==> src/rtl/conv_weight_loader_pkg.sv <==
// -----------------------------------------------------------------------------
// conv_weight_loader_pkg
//
// Definitions shared by the weight loader and the convolution row /
// processing-element blocks it feeds:
//   - default geometry and widths (KERNEL_SIZE, NUM_ROWS, WEIGHT_BW, ADDR_BW)
//   - loader FSM state encoding
//   - helper deriving the number of weight writes in one load
// -----------------------------------------------------------------------------
package conv_weight_loader_pkg;

  localparam int DEF_KERNEL_SIZE = 5;
  localparam int DEF_NUM_ROWS    = 5;
  localparam int DEF_WEIGHT_BW   = 8;
  localparam int DEF_ADDR_BW     = 5;

  localparam logic [1:0] ST_IDLE_ENC = 2'd0;
  localparam logic [1:0] ST_LOAD_ENC = 2'd1;
  localparam logic [1:0] ST_DONE_ENC = 2'd2;

  typedef enum logic [1:0] {
    ST_IDLE = ST_IDLE_ENC,
    ST_LOAD = ST_LOAD_ENC,
    ST_DONE = ST_DONE_ENC
  } state_e;

  // One write per element of every row sharing the weight bus.
  function automatic int total_writes(input int kernel_size, input int num_rows);
    return kernel_size * num_rows;
  endfunction

endpackage

==> src/rtl/conv_weight_loader.sv <==
// -----------------------------------------------------------------------------
// conv_weight_loader
//
// Weight-load sequencer for the broadcast weight bus of a stack of convolution
// row units. After i_start it accepts exactly TOTAL = KERNEL_SIZE*NUM_ROWS
// signed weights on a valid/ready stream and issues one registered write per
// accepted beat to consecutive element addresses starting at BASE_ADDR.
//
// Ports:
//   clk, rst      clock; synchronous active-high reset
//   i_start       begin a load (honoured only while idle)
//   i_s_valid     weight beat valid
//   o_s_ready     loader accepts a beat (registered, depends on state only)
//   i_s_data      signed weight value
//   i_s_last      producer's end-of-load marker, checked against the count
//   o_w_en        weight write strobe to the array
//   o_addr        element address of the write
//   o_w           weight value of the write
//   o_busy        load in progress
//   o_done        one-cycle pulse coincident with the final write
//   o_err         sticky framing error, cleared by the next accepted start
// -----------------------------------------------------------------------------
module conv_weight_loader
  import conv_weight_loader_pkg::*;
#(
  parameter int KERNEL_SIZE = DEF_KERNEL_SIZE,
  parameter int NUM_ROWS    = DEF_NUM_ROWS,
  parameter int WEIGHT_BW   = DEF_WEIGHT_BW,
  parameter int ADDR_BW     = DEF_ADDR_BW,
  parameter int BASE_ADDR   = 0
) (
  input  logic                        clk,
  input  logic                        rst,
  input  logic                        i_start,
  input  logic                        i_s_valid,
  output logic                        o_s_ready,
  input  logic signed [WEIGHT_BW-1:0] i_s_data,
  input  logic                        i_s_last,
  output logic                        o_w_en,
  output logic        [ADDR_BW-1:0]   o_addr,
  output logic signed [WEIGHT_BW-1:0] o_w,
  output logic                        o_busy,
  output logic                        o_done,
  output logic                        o_err
);

  localparam int TOTAL  = total_writes(KERNEL_SIZE, NUM_ROWS);
  localparam int CNT_BW = (TOTAL > 1) ? $clog2(TOTAL) : 1;
  localparam logic [CNT_BW-1:0]  LAST_CNT  = CNT_BW'(TOTAL - 1);
  localparam logic [ADDR_BW-1:0] BASE_VEC  = ADDR_BW'(BASE_ADDR);

  // The whole load must fit in the address space without wrapping.
  if (BASE_ADDR + TOTAL - 1 >= (1 << ADDR_BW)) begin : g_addr_range_check
    $error("conv_weight_loader: BASE_ADDR+TOTAL-1 does not fit in ADDR_BW bits");
  end

  state_e                       state_q, state_d;
  logic        [CNT_BW-1:0]     cnt_q, cnt_d;
  logic                         s_ready_q, s_ready_d;
  logic                         w_en_q, w_en_d;
  logic        [ADDR_BW-1:0]    addr_q, addr_d;
  logic signed [WEIGHT_BW-1:0]  w_q, w_d;
  logic                         busy_q, busy_d;
  logic                         done_q, done_d;
  logic                         err_q, err_d;

  logic handshake;
  logic last_beat;

  assign handshake = i_s_valid && s_ready_q;
  assign last_beat = (cnt_q == LAST_CNT);

  always_comb begin
    // NOTE: every _d gets a default before the case so no path leaves one
    // unassigned; otherwise synthesis would infer a latch.
    state_d   = state_q;
    cnt_d     = cnt_q;
    s_ready_d = s_ready_q;
    w_en_d    = 1'b0;
    addr_d    = addr_q;   // address and weight hold between writes
    w_d       = w_q;
    done_d    = 1'b0;
    err_d     = err_q;

    unique case (state_q)
      ST_IDLE: begin
        if (i_start) begin
          state_d   = ST_LOAD;
          cnt_d     = '0;
          err_d     = 1'b0;
          s_ready_d = 1'b1;
        end
      end

      ST_LOAD: begin
        if (handshake) begin
          w_en_d = 1'b1;
          addr_d = BASE_VEC + ADDR_BW'(cnt_q);
          w_d    = i_s_data;
          // Framing is only reported; the load length is fixed by the count.
          if (i_s_last != last_beat) begin
            err_d = 1'b1;
          end
          if (last_beat) begin
            state_d   = ST_DONE;
            cnt_d     = '0;
            s_ready_d = 1'b0;
            done_d    = 1'b1;
          end else begin
            cnt_d = cnt_q + 1'b1;
          end
        end
      end

      ST_DONE: begin
        state_d = ST_IDLE;
      end

      default: begin
        state_d   = ST_IDLE;
        s_ready_d = 1'b0;
      end
    endcase

    busy_d = (state_d != ST_IDLE);
  end

  always_ff @(posedge clk) begin
    // NOTE: non-blocking assignments so every flop samples pre-edge values,
    // independent of statement order.
    if (rst) begin
      state_q   <= ST_IDLE;
      cnt_q     <= '0;
      s_ready_q <= 1'b0;
      w_en_q    <= 1'b0;
      addr_q    <= '0;
      w_q       <= '0;
      busy_q    <= 1'b0;
      done_q    <= 1'b0;
      err_q     <= 1'b0;
    end else begin
      state_q   <= state_d;
      cnt_q     <= cnt_d;
      s_ready_q <= s_ready_d;
      w_en_q    <= w_en_d;
      addr_q    <= addr_d;
      w_q       <= w_d;
      busy_q    <= busy_d;
      done_q    <= done_d;
      err_q     <= err_d;
    end
  end

  assign o_s_ready = s_ready_q;
  assign o_w_en    = w_en_q;
  assign o_addr    = addr_q;
  assign o_w       = w_q;
  assign o_busy    = busy_q;
  assign o_done    = done_q;
  assign o_err     = err_q;

endmodule

==> config.mk <==
export PLATFORM = asap7
export DESIGN_NAME = conv_weight_loader
export DESIGN_NICKNAME = d
export VERILOG_FILES = /design/src/rtl/conv_weight_loader_pkg.sv /design/src/rtl/conv_weight_loader.sv
export SDC_FILE = /design/constraint.sdc
export NUM_CORES = 1
export LEC_CHECK = 0
export ABC_AREA = 1
export ABC_CLOCK_PERIOD_IN_PS = 650
export BUFFER_PORTS_ARGS = -buffer_cell BUFx4_ASAP7_75t_R
export CAP_MARGIN = 25
export CELL_PAD_IN_SITES_DETAIL_PLACEMENT = 0
export CELL_PAD_IN_SITES_GLOBAL_PLACEMENT = 1
export CORE_ASPECT_RATIO = 1.5
export CORE_MARGIN = 1.5
export CORE_UTILIZATION = 45
export CORNER = TC
export DETAILED_ROUTE_END_ITERATION = 8
export HOLD_SLACK_MARGIN = 12.0
export PLACE_DENSITY = 0.85
export RECOVER_POWER = 50
export SLEW_MARGIN = 20
export SYNTH_ARGS = -nofsm -noshare
export SYNTH_HDL_FRONTEND = slang
export SYNTH_SLANG_ARGS = --single-unit
==> constraint.sdc <==
# times in ps, capacitances in fF
create_clock -name clk -period 650 [get_ports clk]
set_input_delay 130 -clock clk [delete_from_list [all_inputs] [get_ports clk]]
set_output_delay 130 -clock clk [all_outputs]
set_load 1 [all_outputs]
==> asap7_excerpts/config.mk <==
# Excerpt of asap7/config.mk
# A value set with ?= is a default, which the design's own settings replace.
export DONT_USE_CELLS          = *x1p*_ASAP7* *xp*_ASAP7*
export DONT_USE_CELLS          += SDF* ICG*
export IO_PLACER_H             ?= M4
export IO_PLACER_V             ?= M5
export PLACE_DENSITY ?= 0.60
export MIN_ROUTING_LAYER       ?= M2
export MIN_CLK_ROUTING_LAYER   ?= M4
export MAX_ROUTING_LAYER       ?= M7
==> asap7_excerpts/tech.lef <==
# Excerpt of asap7/lef/asap7_tech_1x_201209.lef
LAYER M2
  TYPE ROUTING ;
  DIRECTION HORIZONTAL ;
  WIDTH 0.018 ;
  PITCH 0.045 0.036 ;
END M2
LAYER M3
  TYPE ROUTING ;
  DIRECTION VERTICAL ;
  PITCH 0.036 ;
  WIDTH 0.018 ;
END M3
LAYER M4
  TYPE ROUTING ;
  DIRECTION HORIZONTAL ;
  PITCH 0.048 ;
  WIDTH 0.024 ;
END M4
LAYER M5
  TYPE ROUTING ;
  DIRECTION VERTICAL ;
  PITCH 0.048 ;
  WIDTH 0.024 ;
END M5
LAYER M6
  TYPE ROUTING ;
  DIRECTION HORIZONTAL ;
  PITCH 0.064 ;
  WIDTH 0.032 ;
END M6
LAYER M7
  TYPE ROUTING ;
  DIRECTION VERTICAL ;
  PITCH 0.064 ;
  WIDTH 0.032 ;
  TYPE ROUTING ;
  DIRECTION VERTICAL ;
END M7
# Excerpt of asap7/lef/asap7sc7p5t_28_R_1x_220121a.lef
SITE asap7sc7p5t
  CLASS CORE ;
  SIZE 0.054 BY 0.270 ;
END asap7sc7p5t
==> asap7_excerpts/setRC.tcl <==
# Excerpt of asap7/setRC.tcl
# kohm/um and fF/um, for estimates until the routed wires are extracted.
set_layer_rc -layer M2 -resistance 4.62311E-02 -capacitance 1.84542E-01
set_layer_rc -layer M3 -resistance 3.63251E-02 -capacitance 1.53955E-01
set_layer_rc -layer M4 -resistance 2.03083E-02 -capacitance 1.89434E-01
set_layer_rc -layer M5 -resistance 1.93005E-02 -capacitance 1.71593E-01
set_layer_rc -layer M6 -resistance 1.18619E-02 -capacitance 1.76146E-01
set_layer_rc -layer M7 -resistance 1.25311E-02 -capacitance 1.47030E-01
set_wire_rc -signal -resistance 3.23151E-02 -capacitance 1.73323E-01
set_wire_rc -clock -resistance 5.13971E-02 -capacitance 1.44549E-01
==> asap7_excerpts/cells.lib <==
/* Parts of the Liberty data used for synthesis and timing (excerpt, values as in the source). It
   holds, for a selection of cell families, the type with the most total area after synthesis of the
   first run. Some cells of the worst setup path after layout of the first run are included. Delay
   tables are given for some arcs of that path. The other tables are samples, cut to their first
   index points. All files have the units and conditions of the first. Everything else is left out.
   */
/* asap7/lib/NLDM/asap7sc7p5t_AO_RVT_TT_nldm_211120.lib.gz */
library (asap7sc7p5t_AO_RVT_TT_nldm_211120) {
  delay_model : table_lookup;
  capacitive_load_unit (1,ff);
  leakage_power_unit : "1pW";
  time_unit : "1ps";
  voltage_unit : "1V";
  input_threshold_pct_fall : 50;
  input_threshold_pct_rise : 50;
  nom_temperature : 25;
  nom_voltage : 0.7;
  output_threshold_pct_fall : 50;
  output_threshold_pct_rise : 50;
  slew_lower_threshold_pct_fall : 10;
  slew_lower_threshold_pct_rise : 10;
  slew_upper_threshold_pct_fall : 90;
  slew_upper_threshold_pct_rise : 90;
  operating_conditions (PVT_0P7V_25C) {
    process : 1;
    temperature : 25;
    voltage : 0.7;
  }
  lu_table_template (delay_template_7x7_x1) {
    variable_1 : input_net_transition;
    variable_2 : total_output_net_capacitance;
  }
  cell (AOI21x1_ASAP7_75t_R) {
    area : 0.11664;
    pin (Y) {
      direction : output;
      function : "(!A1 * !B) + (!A2 * !B)";
      max_capacitance : 23.04;
      timing () {
        related_pin : "A1";
        timing_sense : negative_unate;
        timing_type : combinational;
        cell_fall (delay_template_7x7_x1) {
          index_1 ("5, 10, 20, 40, 80, 160, 320");
          index_2 ("0.36, 0.72, 1.44, 2.88, 5.76, 11.52, 23.04");
          values ( \
            "6.9247, 8.00895, 10.1289, 14.2799, 22.5099, 38.838, 71.5147", \
            "8.50124, 9.59464, 11.6793, 15.8575, 24.0835, 40.409, 73.1227", \
            "10.8871, 12.3065, 14.8763, 19.2206, 27.3657, 43.7184, 76.4218", \
            "13.9507, 15.9235, 19.3821, 25.0564, 34.2292, 50.5157, 82.9706", \
            "17.9599, 20.5863, 25.2465, 32.6864, 45.0458, 64.0724, 96.4819", \
            "23.1879, 26.6457, 32.806, 42.8356, 59.5936, 84.6131, 123.871", \
            "29.6373, 34.2868, 42.3219, 55.9951, 78.002, 112.476, 164.129" \
          );
        }
      }
    }
    pin (A1) {
      direction : input;
      capacitance : 1.11252;
    }
    pin (A2) {
      direction : input;
      capacitance : 0.963289;
    }
    pin (B) {
      direction : input;
      capacitance : 1.13437;
    }
  }
}
/* asap7/lib/NLDM/asap7sc7p5t_INVBUF_RVT_TT_nldm_220122.lib.gz */
library (asap7sc7p5t_INVBUF_RVT_TT_nldm_211120) {
  lu_table_template (delay_template_7x7_x1) {
    variable_1 : input_net_transition;
    variable_2 : total_output_net_capacitance;
  }
  cell (BUFx4_ASAP7_75t_R) {
    area : 0.10206;
    pin (Y) {
      direction : output;
      function : "A";
      max_capacitance : 184.32;
      timing () {
        related_pin : "A";
        timing_sense : positive_unate;
        timing_type : combinational;
        cell_fall (delay_template_7x7_x1) {
          index_1 ("5, 10, 20, 40, 80, 160, 320");
          index_2 ("2.88, 5.76, 11.52, 23.04, 46.08, 92.16, 184.32");
          values ( \
            "26.2343, 29.8807, 35.8191, 46.0612, 65.2762, 102.994, 178.149", \
            "27.8941, 31.5193, 37.4587, 47.7371, 66.9636, 104.715, 179.896", \
            "31.4725, 35.1102, 41.0524, 51.3385, 70.5737, 108.308, 183.491", \
            "38.9116, 42.5448, 48.4766, 58.6905, 77.8623, 115.406, 190.55", \
            "50.9699, 54.8296, 60.9802, 71.3553, 90.5755, 128.231, 203.381", \
            "67.451, 71.7564, 78.3801, 89.2315, 108.58, 146.122, 221.033", \
            "89.6679, 94.5543, 101.947, 113.531, 133.21, 170.792, 245.969" \
          );
        }
      }
    }
    pin (A) {
      direction : input;
      capacitance : 0.538751;
    }
  }
  cell (INVx1_ASAP7_75t_R) {
    area : 0.04374;
    leakage_power () {
      value : 51.1588;
    }
    pin (Y) {
      direction : output;
      function : "!A";
      max_capacitance : 46.08;
      timing () {
        related_pin : "A";
        timing_sense : negative_unate;
        timing_type : combinational;
        cell_rise (delay_template_7x7_x1) {
          index_1 ("5, 10, 20, 40, 80, 160, 320");
          index_2 ("0.72, 1.44, 2.88, 5.76, 11.52, 23.04, 46.08");
          values ( \
            "6.90715, 9.84125, 15.5755, 26.9756, 49.6911, 95.0852, 185.841", \
            "8.69936, 11.6159, 17.3129, 28.738, 51.4415, 96.774, 187.526", \
            "11.5932, 15.2686, 21.1646, 32.4575, 55.0418, 100.506, 191.151", \
            "15.6899, 20.6986, 28.2361, 39.9619, 62.513, 107.798, 198.791", \
            "21.0838, 28.1233, 38.7407, 54.3196, 77.9532, 123.03, 213.516", \
            "28.5652, 38.3047, 53.061, 74.7708, 106.1, 154.007, 243.749", \
            "38.8422, 52.0426, 72.259, 102.852, 146.785, 210.057, 305.864" \
          );
        }
      }
    }
    pin (A) {
      direction : input;
      capacitance : 0.619928;
    }
  }
}
/* asap7/lib/NLDM/asap7sc7p5t_OA_RVT_TT_nldm_211120.lib.gz */
library (asap7sc7p5t_OA_RVT_TT_nldm_211120) {
  cell (OA21x2_ASAP7_75t_R) {
    area : 0.10206;
    leakage_power () {
      value : 177.822;
    }
    pin (Y) {
      direction : output;
      function : "(A1 * B) + (A2 * B)";
      max_capacitance : 92.16;
    }
    pin (A1) {
      direction : input;
      capacitance : 0.554684;
    }
    pin (A2) {
      direction : input;
      capacitance : 0.584891;
    }
    pin (B) {
      direction : input;
      capacitance : 0.572654;
    }
  }
}
/* asap7/lib/NLDM/asap7sc7p5t_SEQ_RVT_TT_nldm_220123.lib */
library (asap7sc7p5t_SEQ_RVT_TT_nldm_220123) {
  power_lut_template (passive_power_template_7x1) {
    variable_1 : input_transition_time;
  }
  cell (DFFHQNx1_ASAP7_75t_R) {
    area : 0.2916;
    leakage_power () {
      value : 229.737;
    }
    pin (QN) {
      direction : output;
      function : "IQN";
      max_capacitance : 46.08;
    }
    pin (CLK) {
      direction : input;
      capacitance : 0.474736;
      internal_power () {
        when : "(!D * !QN)";
        fall_power (passive_power_template_7x1) {
          index_1 ("5, 10");
          values ( \
            "0.573837, 0.570405" \
          );
        }
      }
    }
    pin (D) {
      direction : input;
      capacitance : 0.558822;
    }
    ff (IQN,IQNN) {
      clocked_on : "CLK";
      next_state : "!D";
    }
  }
}
/* asap7/lib/NLDM/asap7sc7p5t_SIMPLE_RVT_TT_nldm_211120.lib.gz */
library (asap7sc7p5t_SIMPLE_RVT_TT_nldm_211120) {
  cell (NOR2x1_ASAP7_75t_R) {
    area : 0.08748;
    leakage_power () {
      value : 82.0628;
    }
    pin (Y) {
      direction : output;
      function : "(!A * !B)";
      max_capacitance : 46.08;
    }
    pin (A) {
      direction : input;
      capacitance : 1.00136;
    }
    pin (B) {
      direction : input;
      capacitance : 1.01718;
    }
  }
}
* The excerpt's cells in the synthesized netlist of the first run
** Cells by type
- DFFHQNx1 :: count 25, area 7.290 sq um
- OA21x2 :: count 25, area 2.552 sq um
- INVx1 :: count 26, area 1.137 sq um
- NOR2x1 :: count 10, area 0.875 sq um
- AOI21x1 :: count 7, area 0.816 sq um
- types not in the excerpt (15) :: count 48, area 5.293 sq um
- all cells :: count 141, area 17.963 sq um

* Slew, load and delay along the final worst setup path of the first run
Extracted parasitics: loads include the wires, and delays are computed at the effective capacitance, not at the whole load.
** Launch
- Path kind :: input to register
- Input arrival :: 130.0 ps
** Arc by arc
- BUFx4 :: arc A -> Y, edges fall -> fall, input wire delay 0.0 ps, input transition 0.1 ps, fanout 2, output load 1.66 fF, cell delay 23.1 ps
- INVx1 :: arc A -> Y, edges fall -> rise, input wire delay 0.0 ps, input transition 10.9 ps, fanout 1, output load 1.12 fF, cell delay 10.6 ps
- NOR2x1 :: arc B -> Y, edges rise -> fall, input wire delay 0.1 ps, input transition 13.2 ps, fanout 2, output load 2.39 fF, cell delay 15.7 ps
- NAND2x1 :: arc B -> Y, edges fall -> rise, input wire delay 0.3 ps, input transition 26.0 ps, fanout 16, output load 12.29 fF, cell delay 61.8 ps
- NAND2x1 :: arc B -> Y, edges rise -> fall, input wire delay 0.3 ps, input transition 120.1 ps, fanout 5, output load 6.02 fF, cell delay 50.5 ps
- NAND2x1 :: arc B -> Y, edges fall -> rise, input wire delay 0.5 ps, input transition 64.6 ps, fanout 2, output load 2.31 fF, cell delay 32.9 ps
- AOI21x1 :: arc A1 -> Y, edges rise -> fall, input wire delay 0.2 ps, input transition 37.3 ps, fanout 1, output load 2.23 fF, cell delay 21.7 ps
- NOR2x2 :: arc B -> Y, edges fall -> rise, input wire delay 0.2 ps, input transition 25.2 ps, fanout 1, output load 0.62 fF, cell delay 11.1 ps
** At the end point
- Arrival :: 359.0 ps
- Required time :: 688.5 ps
- Setup slack :: 329.5 ps

==> results of run 1 <==
power groups by stage:
stage          Sequential (W)   Clock, W  Combinational, W
3_3_place_gp        0.0000518          0         0.0000183
4_1_cts             0.0000497  0.0000201         0.0000186
6_report            0.0000497  0.0000199         0.0000179
2_1_floorplan       0.0000509          0         0.0000149
5_1_grt             0.0000498  0.0000209         0.0000189
3_5_place_dp        0.0000518          0         0.0000185
per-stage QoR:
stage	std cells	total power (W)	hold WS, ps
after CTS	225	0.00008843	54.17
final	225	0.00008755	52.64
after detailed placement	221	0.00007037	55.17
after floorplan	141	0.00006579	51.66
after global routing	225	0.00008961	56.06
after global placement	221	0.00007015	53.30
cells by family after synthesis:
group                     Yosys count  synth area share
and+or+nand+nor                    37            0.2289
AOI/OAI and AO/OA                  42            0.2476
buffers and inverters              36            0.1088
xor gates and xnor gates            1          0.008929
DFF                                25            0.4058
layer usage:
layer  vias up  global-route usage  wire (um)
M6           0                   0          0
M7           -                   0          0
M3          57             0.09698        152
M1         492                   -          -
M5           0             0.01856         17
M4          18             0.01346         23
M2         589             0.08963        119
sequential cells by signal (all words and copies together) (netlist names), 2 cells and up:
signal   flops
o_addr       5
state_q      2
cnt_q        5
o_w          8
cell type report:
cell class	count	area, sq um	share of cell area
Inverter	30	1.356	0.06114
Multi-Input combinational cell	80	8.544	0.3853
Sequential cell	25	7.290	0.3287
Clock buffer	4	0.2916	0.01315
Timing Repair Buffer	30	3.062	0.1381
Tap cell	56	1.633	0.07364
layout by cell type (no fill, tap or decap), types with 2 or more instances in the layout:
master,netlist,routed
DFFHQNx1_ASAP7_75t_R,25,25
BUFx4_ASAP7_75t_R,0,30
BUFx2_ASAP7_75t_R,1,4
NAND2x2_ASAP7_75t_R,4,2
AND2x2_ASAP7_75t_R,2,2
AO21x1_ASAP7_75t_R,4,4
NAND3x1_ASAP7_75t_R,4,4
AND3x1_ASAP7_75t_R,3,3
OA21x2_ASAP7_75t_R,25,25
INVx1_ASAP7_75t_R,26,28
AOI21x1_ASAP7_75t_R,7,7
NOR2x1_ASAP7_75t_R,10,11
OAI21x1_ASAP7_75t_R,5,5
NAND2x1_ASAP7_75t_R,8,10
NOR2x2_ASAP7_75t_R,6,5
worst paths after layout:
check | from | depth (start not counted) | to | slack, ps
max | i_s_valid | 8 | cnt_q[4] | 329
min | o_err | 1 | o_err | 53
min reg2reg | o_err | 1 | o_err | 53
max reg2reg | state_q[1] | 7 | cnt_q[3] | 341
==> run summary, run 1 <==
Setup violations remaining at the end of the flow were counted as 0. The data arrival time at the worst-slack endpoint came out at 359 ps. Timing analysis after detailed placement gives a worst setup slack of 315.0 ps. The element type at the critical path start is an input pin. Setup repair after global routing left no endpoint under its margin. Subtracting the final worst setup slack from the clock period gives 320.5 ps. The clock net sink count came out at 25. The cell area after synthesis is 17.96 sq um.

The total congestion overflow came out at 0. The average instance area after synthesis is roughly 0.13 sq um. INVx1_ASAP7_75t_R is the most common cell in the netlist. The path class of the tightest hold or removal check is reg2reg. The number of optimization iterations in the first detailed-route pass is 2. The critical path goes through BUFx4, INVx1, NOR2x1, NAND2x1, NAND2x1, NAND2x1, AOI21x1, NOR2x2. Of the total power, the share spent switching nets is 0.2782. After clock tree synthesis, the flow added hold-fix buffers numbering 0. The overall die height came out at 10.74 um. In this run the power spent charging and discharging nets is 0.00002436 W. The floorplan step set the die width to 8.158 um. Cell internal power was estimated by the tool at 0.00006318 W. The worst path required time is 689 ps. After routing, the total negative slack on setup checks comes to 0 ps. The total number of yosys warnings is 1. In the synthesized netlist the dominant register cell turns out to be DFFHQNx1_ASAP7_75t_R. The CTS tree is done. The number of cells upsized or downsized after cts is 0. Compared with the post-synthesis result, the final layout area differs by 23.45%.

The max-capacitance violation count is 0. On the final layout, the worst clock skew is ~5.4 ps. Clock tree synthesis selected as its root buffer the cell BUFx2_ASAP7_75t_R. After routing the design area is between 20 and 25 sq um. The number of global-route vias before repair is 1116. The area of placed instances came out at 22.09 sq um. Of all nets on the critical path, the largest fanout is 16.

The run finished with clean final reports. The worst setup path is captured at a flip-flop. The longest clock path from root to sink contains 2 buffers.

The fraction of the cycle the final worst path needs is 0.4931. The number of DRC markers in iteration 0 came out at 16. The final route contains ~1200 vias. The number of fillers in the final layout came out at 217. Ranked by instance count, the synthesized netlist is headed by 26 x INVx1_ASAP7_75t_R, 25 x DFFHQNx1_ASAP7_75t_R, 25 x OA21x2_ASAP7_75t_R. The share of total power dissipated in combinational logic is 0.205. Together, buffers and inverters on the worst path number 2. The share of the synthesized area in the top cell type is 0.4058. The starting density of the core is 0.4632. The fraction of final layout cells sized beyond drive strength 1 came out at 0.4201. In this run the power density over the cells is 3948 nW/um^2.

The HPWL after detailed placement is 256.7 um. The via density per instance is 5.138. The count of endpoints failing hold in the final timing report came to 0. The post-synthesis net count is 154. The largest net degree at the start of global routing came out at 17. The cell type with the highest occurrence count on the critical path is NAND2x1_ASAP7_75t_R. The cell type with the highest aggregate area in the netlist is DFFHQNx1_ASAP7_75t_R. The routed length per instance is roughly 1.4 um. The number of levels the H-tree was split into is 1. The number of unique standard cell types used by synthesis came out at 20.

Setup slack closes at between 300 and 400 ps. The layout net count came out at between 150 and 200. The clock buffer count from CTS is 3. The stage delay of the slowest cell on the critical path came out at 62 ps. The analysis attributes to cell leakage a power of 20.16 nW. The total DRC errors in the routed layout came out at 0.

The sequential group share of total power is 0.567. In the synthesized netlist, the number of instances is 141. The count of antenna diodes in the layout is 0. The I/O pin total came out at 31. Once detail routing completed, the nets flagged for antenna violations numbered 0.

The normalized max-slew margin came out at 0.6091. The part of the Yosys area used for sequential elements is 0.4058. Buffers added to address setup during post-CTS repair amount to 0.

The area of the die is ~88 sq um. The count of buffers inserted at the top-level ports is 30. At the end of routability-driven placement, the weighted congestion stood at 0.5109. The kind of critical path is in2reg.

The count of final max-slew check failures came to 0. Clock latency on the worst-skew pair, taken at its later pin, is 51 ps. Among all stages on the critical path, the largest delay is contributed by NAND2x1_ASAP7_75t_R. The part of the power in the clock network is 0.228.

The total wire length after detailed routing came out at 313 um. The gate family responsible for the most delay along the worst path is simple AND/OR/NAND/NOR gates. The peak supply drop came out at 1.460 mV.

The post-synthesis async set-or-reset flop share came out at 0. The final design utilization came out at 0.5718. The measured slew at the worst slew-check pin came out at 125.1 ps. The combined global-route utilization of all metal layers is 0.04527. The total area inside the core boundary comes to 38.78 sq um.

The clock-pin transition on the worst setup and hold timing paths is around 40 ps. In this run the core area contains 28 standard-cell rows. The peak clock frequency supported by timing is ~3100 MHz.

After synthesis, the cell types taking the most area are DFFHQNx1_ASAP7_75t_R 41%, OA21x2_ASAP7_75t_R 14%, INVx1_ASAP7_75t_R 6.3%. The register bit total from synthesis came out at 25. The global-route wire length before repair came out at 518 um.
(Power assumes the default switching activity.)
==> run 2, diff against run 1 <==
--- a/config.mk
+++ b/config.mk
@@ -6,18 +6,18 @@
 export NUM_CORES = 1
 export LEC_CHECK = 0
 export ABC_AREA = 1
-export ABC_CLOCK_PERIOD_IN_PS = 650
+export ABC_CLOCK_PERIOD_IN_PS = 295
 export BUFFER_PORTS_ARGS = -buffer_cell BUFx4_ASAP7_75t_R
 export CAP_MARGIN = 25
 export CELL_PAD_IN_SITES_DETAIL_PLACEMENT = 0
 export CELL_PAD_IN_SITES_GLOBAL_PLACEMENT = 1
 export CORE_ASPECT_RATIO = 1.5
 export CORE_MARGIN = 1.5
-export CORE_UTILIZATION = 45
+export CORE_UTILIZATION = 42
 export CORNER = TC
 export DETAILED_ROUTE_END_ITERATION = 8
 export HOLD_SLACK_MARGIN = 12.0
-export PLACE_DENSITY = 0.85
+export PLACE_DENSITY = 0.8
 export RECOVER_POWER = 50
 export SLEW_MARGIN = 20
 export SYNTH_ARGS = -nofsm -noshare
==> constraint.sdc (replaced) <==
# times in ps, capacitances in fF
create_clock -name clk -period 295 [get_ports clk]
set_input_delay 59 -clock clk [delete_from_list [all_inputs] [get_ports clk]]
set_output_delay 59 -clock clk [all_outputs]
set_load 1 [all_outputs]
==> run 2 against run 1 <==
Net effect: flip-flop and latch count is the same; total power grew 130%; combinational power rose by 130%; largest cell class unchanged; critical path type is now reg2reg; register-to-register slack worse by 300 ps; critical endpoint is now o_w[6]; via count grew 2.1%.
==> run summary, run 2 (synthesized netlist as in run 1, its figures left out) <==
The run finished with clean final reports. The number of flip-flops in the largest register is 8. In this run the post-CTS setup repair buffer count came out at 0. Across the run, the number of max-cap violations was 0. The final antenna-violating net count is 0.

The area taken by multi-input logic gates is 8.602 sq um. The measured slew at the worst slew-check pin came out at 127.3 ps. During I/O placement, the number of pins put on the boundary was 31. The placer's final routability congestion estimate came out at 0.5046. The clock-pin transition on the worst setup and hold timing paths is 43 ps. The number of DRC markers in iteration 0 is 13. The normalized max-slew margin is 0.6022. Fill cells in the final layout number approximately 240. The critical path in this run is classified as reg2reg. The number of failing setup endpoints in the final timing report is 0. The number of cells upsized or downsized after cts came out at 0. The M3 wire length came out at 165 um.

The count of final max-slew check failures came out at 0. The number of antenna diodes in the final layout is 0. CTS saw 25 sinks.

The number of buffers between clock root and the deepest sink came out at 2. CTS placed an instance of BUFx2_ASAP7_75t_R at the clock tree root. The fraction of the cycle the final worst path needs came out at 0.8754. The count of buffers inserted at the top-level ports came out at 30.

In this run the number of H-tree levels came out at 1. The maximum clock skew at final layout is 5.283 ps. At the later pin of the worst-skew pair, clock insertion delay measures 51 ps. The M4 layer wire length in the routed design came out at around 20 um.

Overall power consumption after layout is estimated at 0.0002043 W. From synthesis to final layout, the design area changed by 25.40%. The half-perimeter wire length of the detailed placement result is approximately 260 um.

The count of hold buffers inserted by post-cts repair is 0. The minimum period implied by the final worst setup slack is about 260 ps. In the layout the commonest cells are 30 x BUFx4_ASAP7_75t_R, 27 x INVx1_ASAP7_75t_R, 25 x OA21x2_ASAP7_75t_R, 25 x DFFHQNx1_ASAP7_75t_R, 11 x NOR2x1_ASAP7_75t_R.

Leaving out fill and tap cells, the most frequent cell in the layout is BUFx4_ASAP7_75t_R. STA classifies the critical path startpoint as a flip-flop. The critical path endpoint category is a flip-flop. The analysis attributes to cell leakage a power of 20.68 nW.

The clock buffer count from CTS came out at 3. The routed layout has 1180 vias. The worst path required time came out at 334 ps. The layout net count came out at 184. The min-delay analysis places its worst path in the category in2reg. The setup TNS is 0 ps. In the final layout, the share of cells above drive strength 1 is 0.4353. The power density relative to cell area is 9071 nW/um^2. The number of global-route vias before repair is 1187. In the final layout, flip-flops and latches occupy ~7.3 sq um.

The number of optimization iterations in the first detailed-route pass came out at 2. The area of the core region came out at 41.44 sq um. The M2 routed wirelength after detailed routing came out at 113 um. Derived from the worst setup path, the maximum achievable clock frequency is ~3900 MHz. Setup repair after global routing left no endpoint under its margin. The horizontal die dimension came out at 8.339 um. The via density per instance is 5.175. The starting density of the core came out at 0.4335. The area of the die came out at 91.80 sq um. The overall die height is roughly 11 um. TritonCTS built the clock tree. The largest net degree at the start of global routing is 17.

The area of placed instances came out at 22.23 sq um. The combined global-route utilization of all metal layers came out at 0.04359. After detailed routing, the average wire length per cell comes to ~1.4 um.

IR analysis of the VDD net gives a maximum drop of 3.422 mV. For this block, the routed nets add up to 314 um of wire. The total congestion overflow came out at 0.

The data arrival time at the worst-slack endpoint is 297 ps. The number of core rows is 29. The total DRC errors in the routed layout came out at 0.

The count of endpoints failing hold in the final timing report came out at 0. The global-route wire length before repair is around 520 um. The top fanout value on the critical path is 13. Once layout is done, the placed cells without fillers occupy 22.53 sq um.
-- run 2: changes by cell type in the layout (fill, tap and decap cells not counted), sizes merged --
cell	delta
BUF	+1
-- run 2: through the flow --
stage	hold WS (ps)	instances	util	worst slack, ps
5_1_grt	20.79	228	0.5436	25.39
3_5_place_dp	53.74	224	0.5366	53.74
2_1_floorplan	51.66	141	-	73.33
4_1_cts	22.42	228	0.5468	47.16
6_report	23.84	228	0.5436	36.75
3_3_place_gp	53.19	224	0.5366	56.14
-- run 2: path summary, 6_finish.rpt --
check	startpoint	endpoint	slack [ps]	cells past startpoint
hold reg to reg	o_err	o_err	52	1
hold / removal	rst	o_s_ready	24	2
setup / recovery	state_q[1]	o_w[6]	37	6
setup reg to reg	state_q[1]	o_w[6]	37	6
-- run 2: routing by layer --
layer,track usage,vias to the layer above,part of all wire
M1,-,494,-
M5,0.01929,0,0.045
M7,0,-,0
M4,0.01405,20,0.064
M2,0.08337,622,0.36
M6,0,0,0
M3,0.09329,44,0.53
-- run 2: power breakdown --
part | switching [W] | leakage, nW | total [W] | internal [W]
Combinational | 0.0000202 | 14.6 | 0.0000403 | 0.0000201
Sequential | 0.00000390 | 5.53 | 0.000109 | 0.000105
Clock | 0.0000300 | 0.512 | 0.0000548 | 0.0000247
Total | 0.0000541 | 20.7 | 0.000204 | 0.000150
-- run 2: final cells by class --
type,count,share of cell area
tap,58,0.07508
multi-input combinational,80,0.3819
timing repair buffer,31,0.1398
inverter,30,0.06084
clock buffer,4,0.01877
sequential,25,0.3236
-- run 2: worst max-delay path, stage by stage (launching register included) --
cell	delay [ps]
DFFHQNx1_ASAP7_75t_R	79
INVx3_ASAP7_75t_R	13
NOR2x1_ASAP7_75t_R	25
NAND2x1_ASAP7_75t_R	39
BUFx3_ASAP7_75t_R	39
OA21x2_ASAP7_75t_R	28
OA21x2_ASAP7_75t_R	21
==> run 3, diff against run 2 <==
--- a/config.mk
+++ b/config.mk
@@ -5,7 +5,6 @@
 export SDC_FILE = /design/constraint.sdc
 export NUM_CORES = 1
 export LEC_CHECK = 0
-export ABC_AREA = 1
 export ABC_CLOCK_PERIOD_IN_PS = 295
 export BUFFER_PORTS_ARGS = -buffer_cell BUFx4_ASAP7_75t_R
 export CAP_MARGIN = 25
@@ -13,7 +12,7 @@
 export CELL_PAD_IN_SITES_GLOBAL_PLACEMENT = 1
 export CORE_ASPECT_RATIO = 1.5
 export CORE_MARGIN = 1.5
-export CORE_UTILIZATION = 42
+export CORE_UTILIZATION = 41
 export CORNER = TC
 export DETAILED_ROUTE_END_ITERATION = 8
 export HOLD_SLACK_MARGIN = 12.0
==> run 3 against run 2 <==
Net effect: area after synthesis down 8.4%; maximum frequency down 1.1%; clock power up 0.9%; final cell count down 6.6%; first-iteration DRC count rose to 3.2 times the previous value; register-to-register slack worse by 3 ps; combinational power down 31%; utilization about the same; global-route usage down 0.11 points; synthesized cell count down 9.2%.
==> run summary, run 3 <==
The flow ran to the end, and the final reports show no timing, DRC or antenna violations. In this run, synthesis produced a sequential element count of 25. The post-synthesis net count came out at approximately 140. The global-route wire length before repair is 490 um.

The signal on the critical path passes through INVx1, AND4x2, OR3x1, AND4x1. In this run the worst hold path is classified as in2reg. The number of failing setup endpoints in the final timing report is 0.

STA classifies the critical path startpoint as a flip-flop. The starting density of the core is 0.4241. After synthesis, the mean cell area works out to ~0.13 sq um.

Across all register-to-register paths, the minimum setup slack is approximately 34 ps. The total number of cells along the worst setup path came out at 4. Tracing the worst setup path back leads to its startpoint at state_q[0]. The number of DRC markers in iteration 0 came out at 41.

From bottom edge to top edge, the die measures ~11 um. Using the TritonRoute via totals, the vias-per-cell ratio works out to 5.399. The number of levels the H-tree was split into came out at 1.

The minimum period implied by the final worst setup slack came out at 261.0 ps. The number of global-route vias before repair is about 1100. The hold-critical path depth came out at 2. The layout net count came out at 171. The part of the Yosys area used for sequential elements is 0.4433.

The clock buffer count from CTS came out at 3. TritonCTS built the clock tree. The horizontal die dimension is 8.171 um.

The count of buffers added on input and output ports is 30. At the end of routability-driven placement, the weighted congestion stood at 0.4748. Internal power comes to 0.0001444 W.

At the worst endpoint, the arrival time is roughly 300 ps. The number of fillers in the final layout came out at approximately 230. The final route contains 1150 vias. In the finished design, the share of the clock period the worst path needs comes to 0.8849. Grouping stages by cell kind, the critical path spends the most delay in simple AND/OR/NAND/NOR gates. The number of buffers between clock root and the deepest sink is 2. For the worst flop-to-flop path, the logic depth is 4. The stage delay of the slowest cell on the critical path came out at about 76 ps.

By area the synthesized netlist is led by DFFHQNx1_ASAP7_75t_R 44%, OA211x2_ASAP7_75t_R 11%, INVx1_ASAP7_75t_R 6.9%. Once the clock tree was built, the setup fixing pass inserted 0 buffers. The maximum clock skew at final layout is 5.647 ps.

The most frequent standard cell in the layout excluding fill and tap cells is BUFx4_ASAP7_75t_R. Compared with the post-synthesis result, the final layout area differs by 28.10%. The area taken by multi-input logic gates came out at between 7 and 8 sq um. The worst setup path is captured at a flip-flop.

Detailed placement ended at an HPWL of 242 um. The routed length per instance is about 1.4 um. The cell area after synthesis is 16.45 sq um. The largest net degree at the start of global routing came out at 20. The worst path required time is 336 ps. The most used flip-flop cell after synthesis is DFFHQNx1_ASAP7_75t_R. The cell type with the highest aggregate area in the netlist is DFFHQNx1_ASAP7_75t_R. The number of core rows came out at 28. The part of the power in the clock network is 0.292.

The share of total power dissipated in combinational logic is 0.147. The overall power after layout came out at 0.0001896 W. The number of flip-flops in the largest register came out at 8.

The switching power share of the total is 0.2385. For the pin with the worst max-slew slack, the measured transition is 77.90 ps. The startpoint identified for the worst register-to-register timing path is state_q[0].

The clock net sink count came out at 25. The number of unique standard cell types used by synthesis is 27. Setup repair after global routing left no endpoint under its margin. The count of final max-slew check failures is 0. The clock latency at the later pin of the worst-skew pair came out at between 50 and 60 ps. The total DRC errors in the routed layout came out at 0. The area of the core region is about 39 sq um.

The peak clock frequency supported by timing came out at 3831 MHz. The switching power summed over all nets came out at between 0.00004 and 0.00005 W. The synthesized netlist cell count is approximately 130.

Along the worst path, the maximum fanout reaches 19. The combined global-route utilization of all metal layers is 0.04246. The final antenna-violating net count came out at 0.

The total wire length after detailed routing came out at 307 um. Dividing total power by cell area gives a power density of 9001 nW/um^2. In the final layout, the share of cells above drive strength 1 is 0.4841.

The count of antenna diodes in the layout is 0. The top cell types in the final layout, fill and taps aside, are 30 x BUFx4_ASAP7_75t_R, 27 x INVx1_ASAP7_75t_R, 25 x DFFHQNx1_ASAP7_75t_R. In this run the count of I/O pins placed on the die edge is 31. The kind of critical path is reg2reg. The number of buffers and inverters on the critical path is 1. The count of hold buffers inserted by post-cts repair came out at 0. After global routing the overflow that remains totals 0.

By instance count, the leading cell after synthesis is INVx1_ASAP7_75t_R. The cell type of the slowest stage on the worst timing path is AND4x2_ASAP7_75t_R. The total number of yosys warnings came out at 1. The count of endpoints failing hold in the final timing report is 0. Following the worst setup path forward leads to its endpoint at cnt_q[0]. Max-cap violations in this run came to 0.

The worst pin sits at a relative slew slack of 0.7566. The static leakage is 20.50 nW. Of all flip-flops after synthesis, the portion carrying an async set or reset was 0. The sequential cells in the finished layout cover a total of 7.290 sq um.

The number of optimization iterations in the first detailed-route pass came out at 2. CTS placed an instance of BUFx2_ASAP7_75t_R at the clock tree root. The die covers 87.90 sq um. The clock-pin transition on the worst setup and hold timing paths came out at approximately 44 ps. The destination of the worst register-to-register timing path is cnt_q[0]. After clock tree synthesis, the repair step resized 0 gates.

The share of the synthesized area in the top cell type came out at 0.4433. By count the netlist is led by 26 x INVx1_ASAP7_75t_R, 25 x DFFHQNx1_ASAP7_75t_R, 15 x OA211x2_ASAP7_75t_R. The setup TNS is 0 ps. The peak supply drop came out at 4.530 mV. The share of total power dissipated in sequential elements is 0.562.
==> run 3: cell count changes after synthesis, sizes merged, moves of 4 or more <==
cell   delta
OAI21     -5
NOR2     -15
OR2      +10
OA21     -23
OA211    +15
NAND2     -4
AOI21     -5
NAND3     -4
AND4      +5
==> run 3: cells by family (layout without fill, tap and decap cells) <==
group | after synthesis | count (layout) | synth area share
and+or+nand+nor | 36 | 36 | 0.2048
buffers and inverters | 36 | 65 | 0.1206
xor gates and xnor gates | 1 | 1 | 0.009752
AOI/OAI and AO/OA | 30 | 30 | 0.2216
DFF | 25 | 25 | 0.4433
==> run 3: final cells by class <==
cell class                      count  area share
Tap cell                           56     0.07751
Inverter                           29     0.06228
Timing Repair Buffer               32      0.1536
Multi-Input combinational cell     67      0.3405
Sequential cell                    25      0.3460
Clock buffer                        4     0.02007
==> run 3: metal layers <==
metal  vias to the layer above  global-route usage  wire [um]
M3                          55             0.08703        149
M5                           0             0.01904         16
M7                           -                   0          0
M2                         593             0.08685        118
M6                           0                   0          0
M1                         484                   -          -
M4                          18             0.01346         22
==> run 3: worst min path at each step <==
| stage | slack, ps | startpoint | endpoint |
|---|---|---|---|
| 6_report | 21 | rst | state_q[0] |
| 3_3_place_gp | 67 | o_err | o_err |
| 3_5_place_dp | 68 | o_err | o_err |
| 5_1_grt | 19 | rst | cnt_q[1] |
| 4_1_cts | 20 | rst | state_q[0] |
| 2_1_floorplan | 69 | o_err | o_err |
==> run 3: metrics by stage <==
stage / std cells / hold slack [ps] / area [sq um] / setup WS, ps / utilization
CTS: 213 / 20.29 / 21.08 / 48.25 / 0.5436
floorplan: 128 / 69.16 / 16.45 / 50.67 / -
finish: 213 / 21.17 / 21.07 / 33.96 / 0.5432
detailed placement: 209 / 68.05 / 20.66 / 41.83 / 0.5327
global placement: 209 / 67.03 / 20.66 / 44.49 / 0.5327
global route: 213 / 19.44 / 21.07 / 25.64 / 0.5432
==> run 3: power groups by stage <==
stage / Sequential [W] / Combinational [W] / Clock, W
after floorplan: 0.000111 / 0.0000179 / 0
after global placement: 0.000111 / 0.0000277 / 0
after detailed placement: 0.000111 / 0.0000280 / 0
after CTS: 0.000107 / 0.0000281 / 0.0000559
after global routing: 0.000107 / 0.0000292 / 0.0000586
final: 0.000106 / 0.0000278 / 0.0000553
